**src/rtl/mul_issue_ctrl_if.sv**
```systemverilog
// Issue, multiplier and writeback signals of the multiply issue/writeback stage.
// MUL_PERF_CNT_EN adds the perf counter outputs.
interface mul_issue_ctrl_if #(
    parameter int XLEN       = 32,
    parameter int ROB_TAG_W  = 4,
    parameter int REG_ADDR_W = 5
);
    logic                  flush_i;
    logic                  issue_valid_i;
    logic                  issue_ready_o;
    logic [XLEN-1:0]       op_A_i;
    logic [XLEN-1:0]       op_B_i;
    logic [1:0]            ops_i;
    logic [REG_ADDR_W-1:0] rd_i;
    logic [ROB_TAG_W-1:0]  tag_i;
    logic [XLEN-1:0]       mul_A_o;
    logic [XLEN-1:0]       mul_B_o;
    logic [1:0]            mul_ops_o;
    logic                  mul_clk_en_o;
    logic [XLEN-1:0]       mul_result_i;
    logic                  wb_valid_o;
    logic                  wb_ready_i;
    logic [XLEN-1:0]       wb_result_o;
    logic [REG_ADDR_W-1:0] wb_rd_o;
    logic [ROB_TAG_W-1:0]  wb_tag_o;
    logic                  busy_o;
`ifdef MUL_PERF_CNT_EN
    logic [31:0]           perf_issued_o;
    logic [31:0]           perf_stall_o;
`endif

    modport slave (
        input  flush_i, issue_valid_i, op_A_i, op_B_i, ops_i, rd_i, tag_i,
        input  mul_result_i, wb_ready_i,
        output issue_ready_o, mul_A_o, mul_B_o, mul_ops_o, mul_clk_en_o,
        output wb_valid_o, wb_result_o, wb_rd_o, wb_tag_o, busy_o
`ifdef MUL_PERF_CNT_EN
        , output perf_issued_o, perf_stall_o
`endif
    );

    modport master (
        output flush_i, issue_valid_i, op_A_i, op_B_i, ops_i, rd_i, tag_i,
        output mul_result_i, wb_ready_i,
        input  issue_ready_o, mul_A_o, mul_B_o, mul_ops_o, mul_clk_en_o,
        input  wb_valid_o, wb_result_o, wb_rd_o, wb_tag_o, busy_o
`ifdef MUL_PERF_CNT_EN
        , input perf_issued_o, perf_stall_o
`endif
    );
endinterface

```
**src/rtl/mul_issue_ctrl.sv**
```systemverilog
// Issue/writeback control around a LATENCY-deep pipelined multiplier; results appear LATENCY edges after issue.
// A held writeback result freezes the whole pipe (and the multiplier via CE); MUL_PERF_CNT_EN adds perf counters.
module mul_issue_ctrl #(
    parameter int XLEN       = 32,
    parameter int LATENCY    = 3,
    parameter int ROB_TAG_W  = 4,
    parameter int REG_ADDR_W = 5
) (
    input  logic               clk_i,
    input  logic               rst_i,
    mul_issue_ctrl_if.slave    bus
);
    typedef struct packed {
        logic                  vld;
        logic [1:0]            op;
        logic [REG_ADDR_W-1:0] rd;
        logic [ROB_TAG_W-1:0]  tag;
    } stage_t;

    stage_t r_stage [LATENCY];
    logic   w_adv;
    logic   w_issue_rdy;
    logic   w_accept;
    logic   w_busy;
    stage_t w_out;

    assign w_out       = r_stage[LATENCY-1];
    // Only a valid result waiting on writeback can stall; a flush always moves.
    assign w_adv       = !(w_out.vld && !bus.wb_ready_i) || bus.flush_i;
    assign w_issue_rdy = w_adv && !bus.flush_i;
    assign w_accept    = bus.issue_valid_i && w_issue_rdy;

    assign bus.issue_ready_o = w_issue_rdy;
    assign bus.mul_clk_en_o  = w_adv;
    assign bus.mul_A_o       = bus.op_A_i;
    assign bus.mul_B_o       = bus.op_B_i;
    assign bus.mul_ops_o     = w_out.op;
    assign bus.wb_valid_o    = w_out.vld;
    assign bus.wb_result_o   = w_out.vld ? bus.mul_result_i : '0;
    assign bus.wb_rd_o       = w_out.rd;
    assign bus.wb_tag_o      = w_out.tag;
    assign bus.busy_o        = w_busy;

    always_comb begin
        w_busy = 1'b0;
        for (int i = 0; i < LATENCY; i++) begin
            w_busy = w_busy | r_stage[i].vld;
        end
    end

    always_ff @(posedge clk_i) begin
        if (rst_i) begin
            for (int i = 0; i < LATENCY; i++) begin
                r_stage[i] <= '0;
            end
        end else if (bus.flush_i) begin
            // Sideband fields stay put; only the valid bits die.
            for (int i = 0; i < LATENCY; i++) begin
                r_stage[i].vld <= 1'b0;
            end
        end else if (w_adv) begin
            r_stage[0].vld <= w_accept;
            r_stage[0].op  <= bus.ops_i;
            r_stage[0].rd  <= bus.rd_i;
            r_stage[0].tag <= bus.tag_i;
            for (int i = 1; i < LATENCY; i++) begin
                r_stage[i] <= r_stage[i-1];
            end
        end
    end

`ifdef MUL_PERF_CNT_EN
    logic [31:0] r_perf_issued;
    logic [31:0] r_perf_stall;

    always_ff @(posedge clk_i) begin
        if (rst_i) begin
            r_perf_issued <= '0;
            r_perf_stall  <= '0;
        end else begin
            if (w_accept) begin
                r_perf_issued <= r_perf_issued + 32'd1;
            end
            if (!w_adv && bus.issue_valid_i) begin
                r_perf_stall <= r_perf_stall + 32'd1;
            end
        end
    end

    assign bus.perf_issued_o = r_perf_issued;
    assign bus.perf_stall_o  = r_perf_stall;
`endif
endmodule
```
**src/flat_wrapper.sv**
```systemverilog
// flat-port wrapper written by rule: the top's interface ports become plain ports
module mul_issue_ctrl_flat 
#(
    parameter int XLEN       = 32,
    parameter int LATENCY    = 3,
    parameter int ROB_TAG_W  = 4,
    parameter int REG_ADDR_W = 5
)
  (clk_i, rst_i, bus_flush_i, bus_issue_valid_i, bus_op_A_i, bus_op_B_i, bus_ops_i, bus_rd_i, bus_tag_i, bus_mul_result_i, bus_wb_ready_i, bus_issue_ready_o, bus_mul_A_o, bus_mul_B_o, bus_mul_ops_o, bus_mul_clk_en_o, bus_wb_valid_o, bus_wb_result_o, bus_wb_rd_o, bus_wb_tag_o, bus_busy_o);
  mul_issue_ctrl_if #(.XLEN(XLEN), .ROB_TAG_W(ROB_TAG_W), .REG_ADDR_W(REG_ADDR_W)) bus_i ();
  input  logic clk_i;
  input  logic rst_i;
  input wire logic [$bits(bus_i.flush_i)-1:0] bus_flush_i;
  input wire logic [$bits(bus_i.issue_valid_i)-1:0] bus_issue_valid_i;
  input wire logic [$bits(bus_i.op_A_i)-1:0] bus_op_A_i;
  input wire logic [$bits(bus_i.op_B_i)-1:0] bus_op_B_i;
  input wire logic [$bits(bus_i.ops_i)-1:0] bus_ops_i;
  input wire logic [$bits(bus_i.rd_i)-1:0] bus_rd_i;
  input wire logic [$bits(bus_i.tag_i)-1:0] bus_tag_i;
  input wire logic [$bits(bus_i.mul_result_i)-1:0] bus_mul_result_i;
  input wire logic [$bits(bus_i.wb_ready_i)-1:0] bus_wb_ready_i;
  output wire logic [$bits(bus_i.issue_ready_o)-1:0] bus_issue_ready_o;
  output wire logic [$bits(bus_i.mul_A_o)-1:0] bus_mul_A_o;
  output wire logic [$bits(bus_i.mul_B_o)-1:0] bus_mul_B_o;
  output wire logic [$bits(bus_i.mul_ops_o)-1:0] bus_mul_ops_o;
  output wire logic [$bits(bus_i.mul_clk_en_o)-1:0] bus_mul_clk_en_o;
  output wire logic [$bits(bus_i.wb_valid_o)-1:0] bus_wb_valid_o;
  output wire logic [$bits(bus_i.wb_result_o)-1:0] bus_wb_result_o;
  output wire logic [$bits(bus_i.wb_rd_o)-1:0] bus_wb_rd_o;
  output wire logic [$bits(bus_i.wb_tag_o)-1:0] bus_wb_tag_o;
  output wire logic [$bits(bus_i.busy_o)-1:0] bus_busy_o;
  assign bus_i.flush_i = bus_flush_i;
  assign bus_i.issue_valid_i = bus_issue_valid_i;
  assign bus_i.op_A_i = bus_op_A_i;
  assign bus_i.op_B_i = bus_op_B_i;
  assign bus_i.ops_i = bus_ops_i;
  assign bus_i.rd_i = bus_rd_i;
  assign bus_i.tag_i = bus_tag_i;
  assign bus_i.mul_result_i = bus_mul_result_i;
  assign bus_i.wb_ready_i = bus_wb_ready_i;
  assign bus_issue_ready_o = bus_i.issue_ready_o;
  assign bus_mul_A_o = bus_i.mul_A_o;
  assign bus_mul_B_o = bus_i.mul_B_o;
  assign bus_mul_ops_o = bus_i.mul_ops_o;
  assign bus_mul_clk_en_o = bus_i.mul_clk_en_o;
  assign bus_wb_valid_o = bus_i.wb_valid_o;
  assign bus_wb_result_o = bus_i.wb_result_o;
  assign bus_wb_rd_o = bus_i.wb_rd_o;
  assign bus_wb_tag_o = bus_i.wb_tag_o;
  assign bus_busy_o = bus_i.busy_o;
  mul_issue_ctrl #(.XLEN(XLEN), .LATENCY(LATENCY), .ROB_TAG_W(ROB_TAG_W), .REG_ADDR_W(REG_ADDR_W)) u_core (.clk_i(clk_i), .rst_i(rst_i), .bus(bus_i));
endmodule
```
**config.mk**
```make
export PLATFORM = ihp-sg13g2
export DESIGN_NAME = mul_issue_ctrl_flat
export DESIGN_NICKNAME = d
export VERILOG_FILES = /design/src/rtl/mul_issue_ctrl_if.sv /design/src/rtl/mul_issue_ctrl.sv /design/src/flat_wrapper.sv
export SDC_FILE = /design/constraint.sdc
export NUM_CORES = 1
export LEC_CHECK = 0
export ABC_AREA = 1
export BUFFER_PORTS_ARGS = -buffer_cell sg13g2_buf_2
export CORE_ASPECT_RATIO = 2
export CORE_MARGIN = 22
export CORE_UTILIZATION = 40
export CTS_CLUSTER_DIAMETER = 200
export DETAILED_ROUTE_END_ITERATION = 10
export HOLD_SLACK_MARGIN = 0.05
export PLACE_DENSITY = 0.94
export SYNTH_ARGS = -nofsm -noshare
export SYNTH_HDL_FRONTEND = slang
export SYNTH_SLANG_ARGS = --single-unit
export TNS_END_PERCENT = 30
```
**constraint.sdc**
```tcl
create_clock -name clk_i -period 1.1 [get_ports clk_i]
set_input_delay 0.165 -clock clk_i [delete_from_list [all_inputs] [get_ports clk_i]]
set_output_delay 0.165 -clock clk_i [all_outputs]
set_load 0.02 [all_outputs]
```
Word level (Yosys, flattened, before mapping)
Memories as Yosys holds them, arrays and structs flattened.
Index checks and enable logic that the tools add are counted.

word-level totals
  logic and storage cells = 42
  memory bits (read-only) = 0
  memories kept = 1
  bits in writable memories = 36
  latch bits = 0
  bits of input ports = 112
  register bits = 0

operators by class
  mux-type cells = 21
  divide/modulo/power cells = 0
  equality and inequality tests = 0
  order comparisons = 0
  shifts and indexed selects = 0
  multiply operators = 0
  bitwise operators = 13
  reduce and logical (&&, ||, !) cells = 7
  add/subtract/negate cells = 0

memories
  name            words  width  read ports  clocked after Yosys merged registers in  write ports  line                  source
  u_core.r_stage  3      12     3           0                                        3            mul_issue_ctrl.sv:20  stage_t r_stage [LATENCY];

operators with widths
  kind                 count
  $mux W32             1
  $mux W11             2
  $mux W1              15
  $or A1 B1 Y1         13
  $mux W5              1
  $mux W4              1
  $logic_and A1 B1 Y1  3
  $logic_not A1 Y1     3
  $mux W2              1
  $logic_or A1 B1 Y1   1

Depth between registers and ports, before layout
Gate-level depths: netlist (run 1).

  word-level depth = 9
  mapped depth = 7

Worst setup path before layout (run 1)
No wires, ideal clock.

  path type = register -> output
  start point = mem u_core.r_stage[0][35] (netlist bit)
  end point = out bus_issue_ready_o
  cell stages (with the launch flop) = 7
  data required time = 935 ps
  arrival time = 739 ps
  slack = 196 ps
  path through = dfrbpq_1 -> buf_8 -> nand2_2 -> buf_8 -> nand2_2 -> buf_8 -> inv_1

RTL lines
  element             line                  source
  start: declaration  mul_issue_ctrl.sv:20
  end: declaration    flat_wrapper.sv:22    output wire logic [$bits(bus_i.issue_ready_o)-1:0] bus_issue_ready_o;

==> metrics.yaml, run 1 <==
yosys:
  synth_top_area_share: 0.438
  synth_most_common_cell: "buf_1"
  synth_top_area_cell: "dfrbpq_1"
  seq_area_frac_synth: 0.438
  synth.avg_cell_area_um2: 12.7
  synth_cells: 317
  yosys_warnings: 1
  synth_seq_cells: 36
  ys_top_cells_by_area: "dfrbpq_1, buf_1, nand2_1"
  synth_cell_type_count: 12
  synth_commonest_cells: "buf_1, nand2_1, nand4_1, dfrbpq_1, inv_1"
  synth_area_mm2: 0.00403
  ys.flop_type: "dfrbpq_1"
global_route:
  antenna_found_initial: 0
  grt_max_degree: 9
  grt_pass1_vias: 2178
  grt_first_pass_wirelength_um: 14900
  grt_overflow: 0
  grt_util_all_layers: 0.0674
setup_path:
  critical_path_required_ns: 0.94
  r2r-start: "u_core.r_stage[0][35]$_SDFFCE_PN0P_"
  path_common_cell: "buf_2"
  cp_top_family: "buffers and inverters"
  cp-start-kind: "register"
  slowest_stage: "dfrbpq_2"
  path_class: "reg2out"
  worstReg2RegEnd: "u_core.r_stage[0][23]$_SDFFCE_PN0P_"
  critPathBufInv: 4
  r2r_setup_slack_ns: 0.21
  endpoint_kind: "primary output"
  crit_fanout: 8
  r2r.worst_path.cells: 5
  crit_chain: "buf_4 > buf_2 > nand2_1 > inv_1 > buf_2"
  critPathArrivalTime_ns: 0.83
  slowest_delay_ns: 0.21
cells_and_area:
  multiInputGateArea_mm2: 0.00127
  diodes: 0
  top_register: "u_core.r_stage"
  largest_register_ff_count: 36
  final_net_count: 510
  drive_gt1_frac: 0.285
  fin_util: 0.496
  fillers: 594
  area_growth_pct: 21.4
  register_area_mm2: 0.00177
  reg_top3: "u_core.r_stage x36"
run:
  max-cap-violations: 0
routing:
  drt_iter0_markers: 151
  ant_nets: 0
  drc: 0
  totalWireLength_um: 9880
  wire_per_inst_um: 24.7
  viasPerCell: 5.37
  route.vias.total: 2147
  dr.pass1.iters: 4
floorplanning:
  dieArea_mm2: 0.0214
  rows: 37
  coreArea_mm2: 0.00987
  fp.dieW_um: 115
  taps: 0
  num_io_pins: 223
  fp.dieH_um: 186
  start_util: 0.408
power:
  p_leak_nw: 337
  p_per_area_mw_per_mm2: 612
  irDropWorstVdd_mv: 4.47
cts:
  path_clk_slew_ns: 0.03
  postCtsSetupRepairBufs: 0
  clk_latency_ns: 0.17
  cts_tree: "built"
  cts_buffers: 9
  root_buffer: "buf_8"
  clock-sinks: 36
  htreeDepth: 3
  cts_hold_buf: 0
  clock_path_buffers: 2
timing:
  clock_skew_ns: 0.00275
  tightest_slew_ns: 0.172
  hold_violations: 0
  worst_slack_ns: 0.106
  tns_ns: 0
  fmax_mhz: 1010
  rsz0062_at_grt: "false"
  min_period_over_period: 0.904
  slew_headroom: 0.932
  post-route-min-period_ns: 0.994
  setup_viol: 0
  maxSlewViolCount: 0
  drv_fanout: 0
hold_path:
  holdPathEnd: "u_core.r_stage[0][7]$_SDFFCE_PN0P_"
  hold_start: "bus_rd_i[3]"
  whs_path_depth: 3
  hp-class: "in2reg"
placed_design:
  dp_slack_ns: 0.155
  dp_hpwl_um: 8450
  gp_congestion: 0.504
  port_buffers: 94
outcome:
  status: "completed"
-- power breakdown --
group	internal [mW]	switching, mW	total (mW)
sequential	1.83	0.0151	1.84
clock	0.610	0.346	0.957
combinational	0.0857	0.111	0.197
total	2.52	0.472	3.00
-- metrics by stage --
stage          total power [mW]  area, um^2  hold WS [ns]  instances
3_3_place_gp               2.04        4640         0.280        387
3_5_place_dp               2.05        4640         0.286        387
4_1_cts                    3.01        4880         0.163        400
2_1_floorplan              2.07        4280         0.269        352
6_report                   3.00        4890         0.170        400
5_1_grt                    3.09        4890         0.167        400
-- worst max-delay path by stage --
stage                                                   start                                 end  cells past startpoint
final                     u_core.r_stage[0][35]$_SDFFCE_PN0P_                 bus_wb_result_o[21]                      5
after floorplan           u_core.r_stage[0][35]$_SDFFCE_PN0P_                   bus_issue_ready_o                      6
after detailed placement  u_core.r_stage[0][35]$_SDFFCE_PN0P_                 bus_wb_result_o[28]                      5
after CTS                 u_core.r_stage[0][35]$_SDFFCE_PN0P_                 bus_wb_result_o[28]                      5
after global placement                            bus_flush_i  u_core.r_stage[0][0]$_SDFFCE_PN0P_                      6
after global routing      u_core.r_stage[0][35]$_SDFFCE_PN0P_                 bus_wb_result_o[17]                      5
-- layout by cell type, fill, tap and decap left out, drive strengths merged --
cell | Yosys | routed
nand3 | 34 | 34
buf | 97 | 141
tiehi | 1 | 36
nand4 | 38 | 38
dfrbpq | 36 | 36
inv | 37 | 41
nor2 | 2 | 2
nand2 | 72 | 72
-- cells by family after synthesis --
logic type | Yosys count | synth area share
AND/OR/NAND/NOR | 146 | 0.314
buffers and inverters | 134 | 0.246
flip-flops | 36 | 0.438
other | 1 | 0.00180
-- area by class of cell --
| cell class | instances | share of cell area |
|---|---|---|
| Timing Repair Buffer | 132 | 0.237 |
| Clock buffer | 9 | 0.0434 |
| Multi-Input combinational cell | 146 | 0.259 |
| Clock inverter | 4 | 0.00445 |
| Inverter | 37 | 0.0415 |
| Tie cell | 36 | 0.0534 |
| Sequential cell | 36 | 0.361 |
-- repair_timing --
item,CTS,global route
resized for setup,1,4
gates cloned,0,0
endpoints found under the hold margin,0,0
endpoints found under the setup margin,8,13
-- worst register-to-register path: stages (launching register included) --
cell and delay, ns:
dfrbpq_2 0.20, nand2_2 0.06, buf_2 0.12, buf_1 0.17
nand4_1 0.14, nand2_1 0.07
-- per-layer routing --
| layer | vias to the layer above | part of all wire | track usage | wire, um |
|---|---|---|---|---|
| Metal1 | 1096 | - | - | - |
| Metal4 | 0 | 0.092 | 0.0161 | 904 |
| Metal5 | - | 0 | 0 | 0 |
| Metal2 | 925 | 0.58 | 0.193 | 5700 |
| Metal3 | 126 | 0.33 | 0.0767 | 3280 |
Power figures use the tool's default switching activity.
==> run 2: changes to the inputs <==
==> constraint.sdc (replaced) <==
create_clock -name clk_i -period 1.1 [get_ports clk_i]
set_input_delay 0.055 -clock clk_i [delete_from_list [all_inputs] [get_ports clk_i]]
set_output_delay 0.055 -clock clk_i [all_outputs]
set_load 0.02 [all_outputs]
==> metrics.yaml, run 2 (synthesis gave the netlist of run 1 again) <==
placed_design:
  placed_cell_area_mm2: 0.00463
  gp_congestion: 0.523
  dp_slack_ns: 0.198
  dp_hpwl_um: 8480
  port_buffers: 94
  dp_cells: 387
floorplanning:
  rows: 37
  fp.dieH_um: 186
  coreArea_mm2: 0.00987
  fp.dieW_um: 115
  num_io_pins: 223
  dieArea_mm2: 0.0214
  start_util: 0.408
  taps: 0
routing:
  wl_metal2_um: 5720
  ant_nets: 0
  wl_metal4_um: 927
  totalWireLength_um: 9960
  drt_iter0_markers: 156
  route.vias.total: 2222
  wl_metal3_um: 3310
  drc: 0
  dr.pass1.iters: 5
  wire_per_inst_um: 24.9
  viasPerCell: 5.56
cts:
  cts_buffers: 9
  clock-sinks: 36
  htreeDepth: 3
  root_buffer: "buf_8"
  postCtsSetupRepairBufs: 0
  clock_path_buffers: 2
  cts_tree: "built"
  path_clk_slew_ns: 0.03
  clk_latency_ns: 0.17
timing:
  fin_hold_ws_ns: 0.0579
  tightest_slew_ns: 0.173
  min_period_over_period: 0.922
  setup_viol: 0
  maxSlewViolCount: 0
  rsz0062_at_grt: "true"
  fmax_mhz: 986
  drv_fanout: 0
  hold_violations: 0
  slew_headroom: 0.931
  worst_slack_ns: 0.0859
  post-route-min-period_ns: 1.01
  clock_skew_ns: 0.00181
cells_and_area:
  postLayoutCellArea_mm2: 0.00487
  drive_gt1_frac: 0.278
  final_common_cell: "buf_2"
  final_net_count: 510
  diodes: 0
  reg_top3: "u_core.r_stage x36"
  area_growth_pct: 20.8
  top_register: "u_core.r_stage"
  largest_register_ff_count: 36
  fin_util: 0.493
  final_cell_mix: "buf_2, nand2_1, inv_1"
  fin_cells: 400
setup_path:
  path_common_cell: "nand2_2"
  slowest_delay_ns: 0.24
  critPathBufInv: 3
  crit_fanout: 8
  endpoint_kind: "primary output"
  r2r-start: "u_core.r_stage[0][35]$_SDFFCE_PN0P_"
  slowest_stage: "dfrbpq_1"
  cp-startpoint: "u_core.r_stage[0][35]$_SDFFCE_PN0P_"
  cp-start-kind: "register"
  path_class: "reg2out"
  critical_path_required_ns: 1.04
  crit_chain: "nand2_2 > nand2_2 > buf_1 > inv_1 > buf_2"
  critPathArrivalTime_ns: 0.96
  cp_top_family: "buffers and inverters"
  r2r_setup_slack_ns: 0.17
hold_path:
  hold_start: "bus_rd_i[2]"
  hp-class: "in2reg"
global_route:
  grt_pass1_vias: 2109
  grt_util_all_layers: 0.0674
  grt_overflow: 0
  grt_max_degree: 9
  antenna_found_initial: 0
  grt_first_pass_wirelength_um: 14700
power:
  p_per_area_mw_per_mm2: 616
  irDropWorstVdd_mv: 8.68
  p_leak_nw: 335
outcome:
  status: "completed"
run:
  max-cap-violations: 0
-- run 2: changes by cell type in the layout (fill, tap and decap cells not counted) --
cell      delta
buf_1        +2
buf_4        -1
buf_8        -1
dfrbpq_1     +1
dfrbpq_2     -1
-- run 2: per-layer routing --
metal / vias to the layer above / share of wire / GRT usage
Metal1: 1096 / - / -
Metal2: 977 / 0.57 / 0.193
Metal3: 145 / 0.33 / 0.0746
Metal4: 4 / 0.093 / 0.0186
Metal5: - / 0.00030 / 0
-- run 2: metrics by stage --
stage               TNS (ns)  power (mW)
finish                     0        3.00
global route         -0.0195        3.09
CTS                        0        3.01
detailed placement         0        2.05
global placement           0        2.04
floorplan                  0        2.07
-- run 2: tightest hold or removal path, cell delays in order --
cell and delay (ns):
buf_2 0.06, nand4_1 0.04, nand2_1 0.04
-- run 2: report_power, final --
group          switching [mW]  total [mW]  internal [mW]
clock network           0.353       0.963          0.610
logic                   0.109       0.193         0.0833
registers              0.0155        1.84           1.83
-- run 2: layout make-up --
type                       instances  area [um^2]
sequential                        36         1760
fill                             609         5000
timing repair buffer             132         1140
tie                               36          261
multi-input combinational        146         1270
clock buffer                       9          212
clock inverter                     4         21.8
inverter                          37          203
-- run 2: what timing repair did --
item	in CTS	in global routing
hold buffers	0	0
resized for setup	0	2
setup endpoints to repair	0	16
-- run 2: path summary, 6_finish.rpt --
path / cells past startpoint / endpoint
hold reg to reg: 2 / u_core.r_stage[0][6]$_SDFFCE_PN0P_
hold / removal: 3 / u_core.r_stage[0][6]$_SDFFCE_PN0P_
setup / recovery: 5 / bus_issue_ready_o
setup reg to reg: 5 / u_core.r_stage[0][9]$_SDFFCE_PN0P_
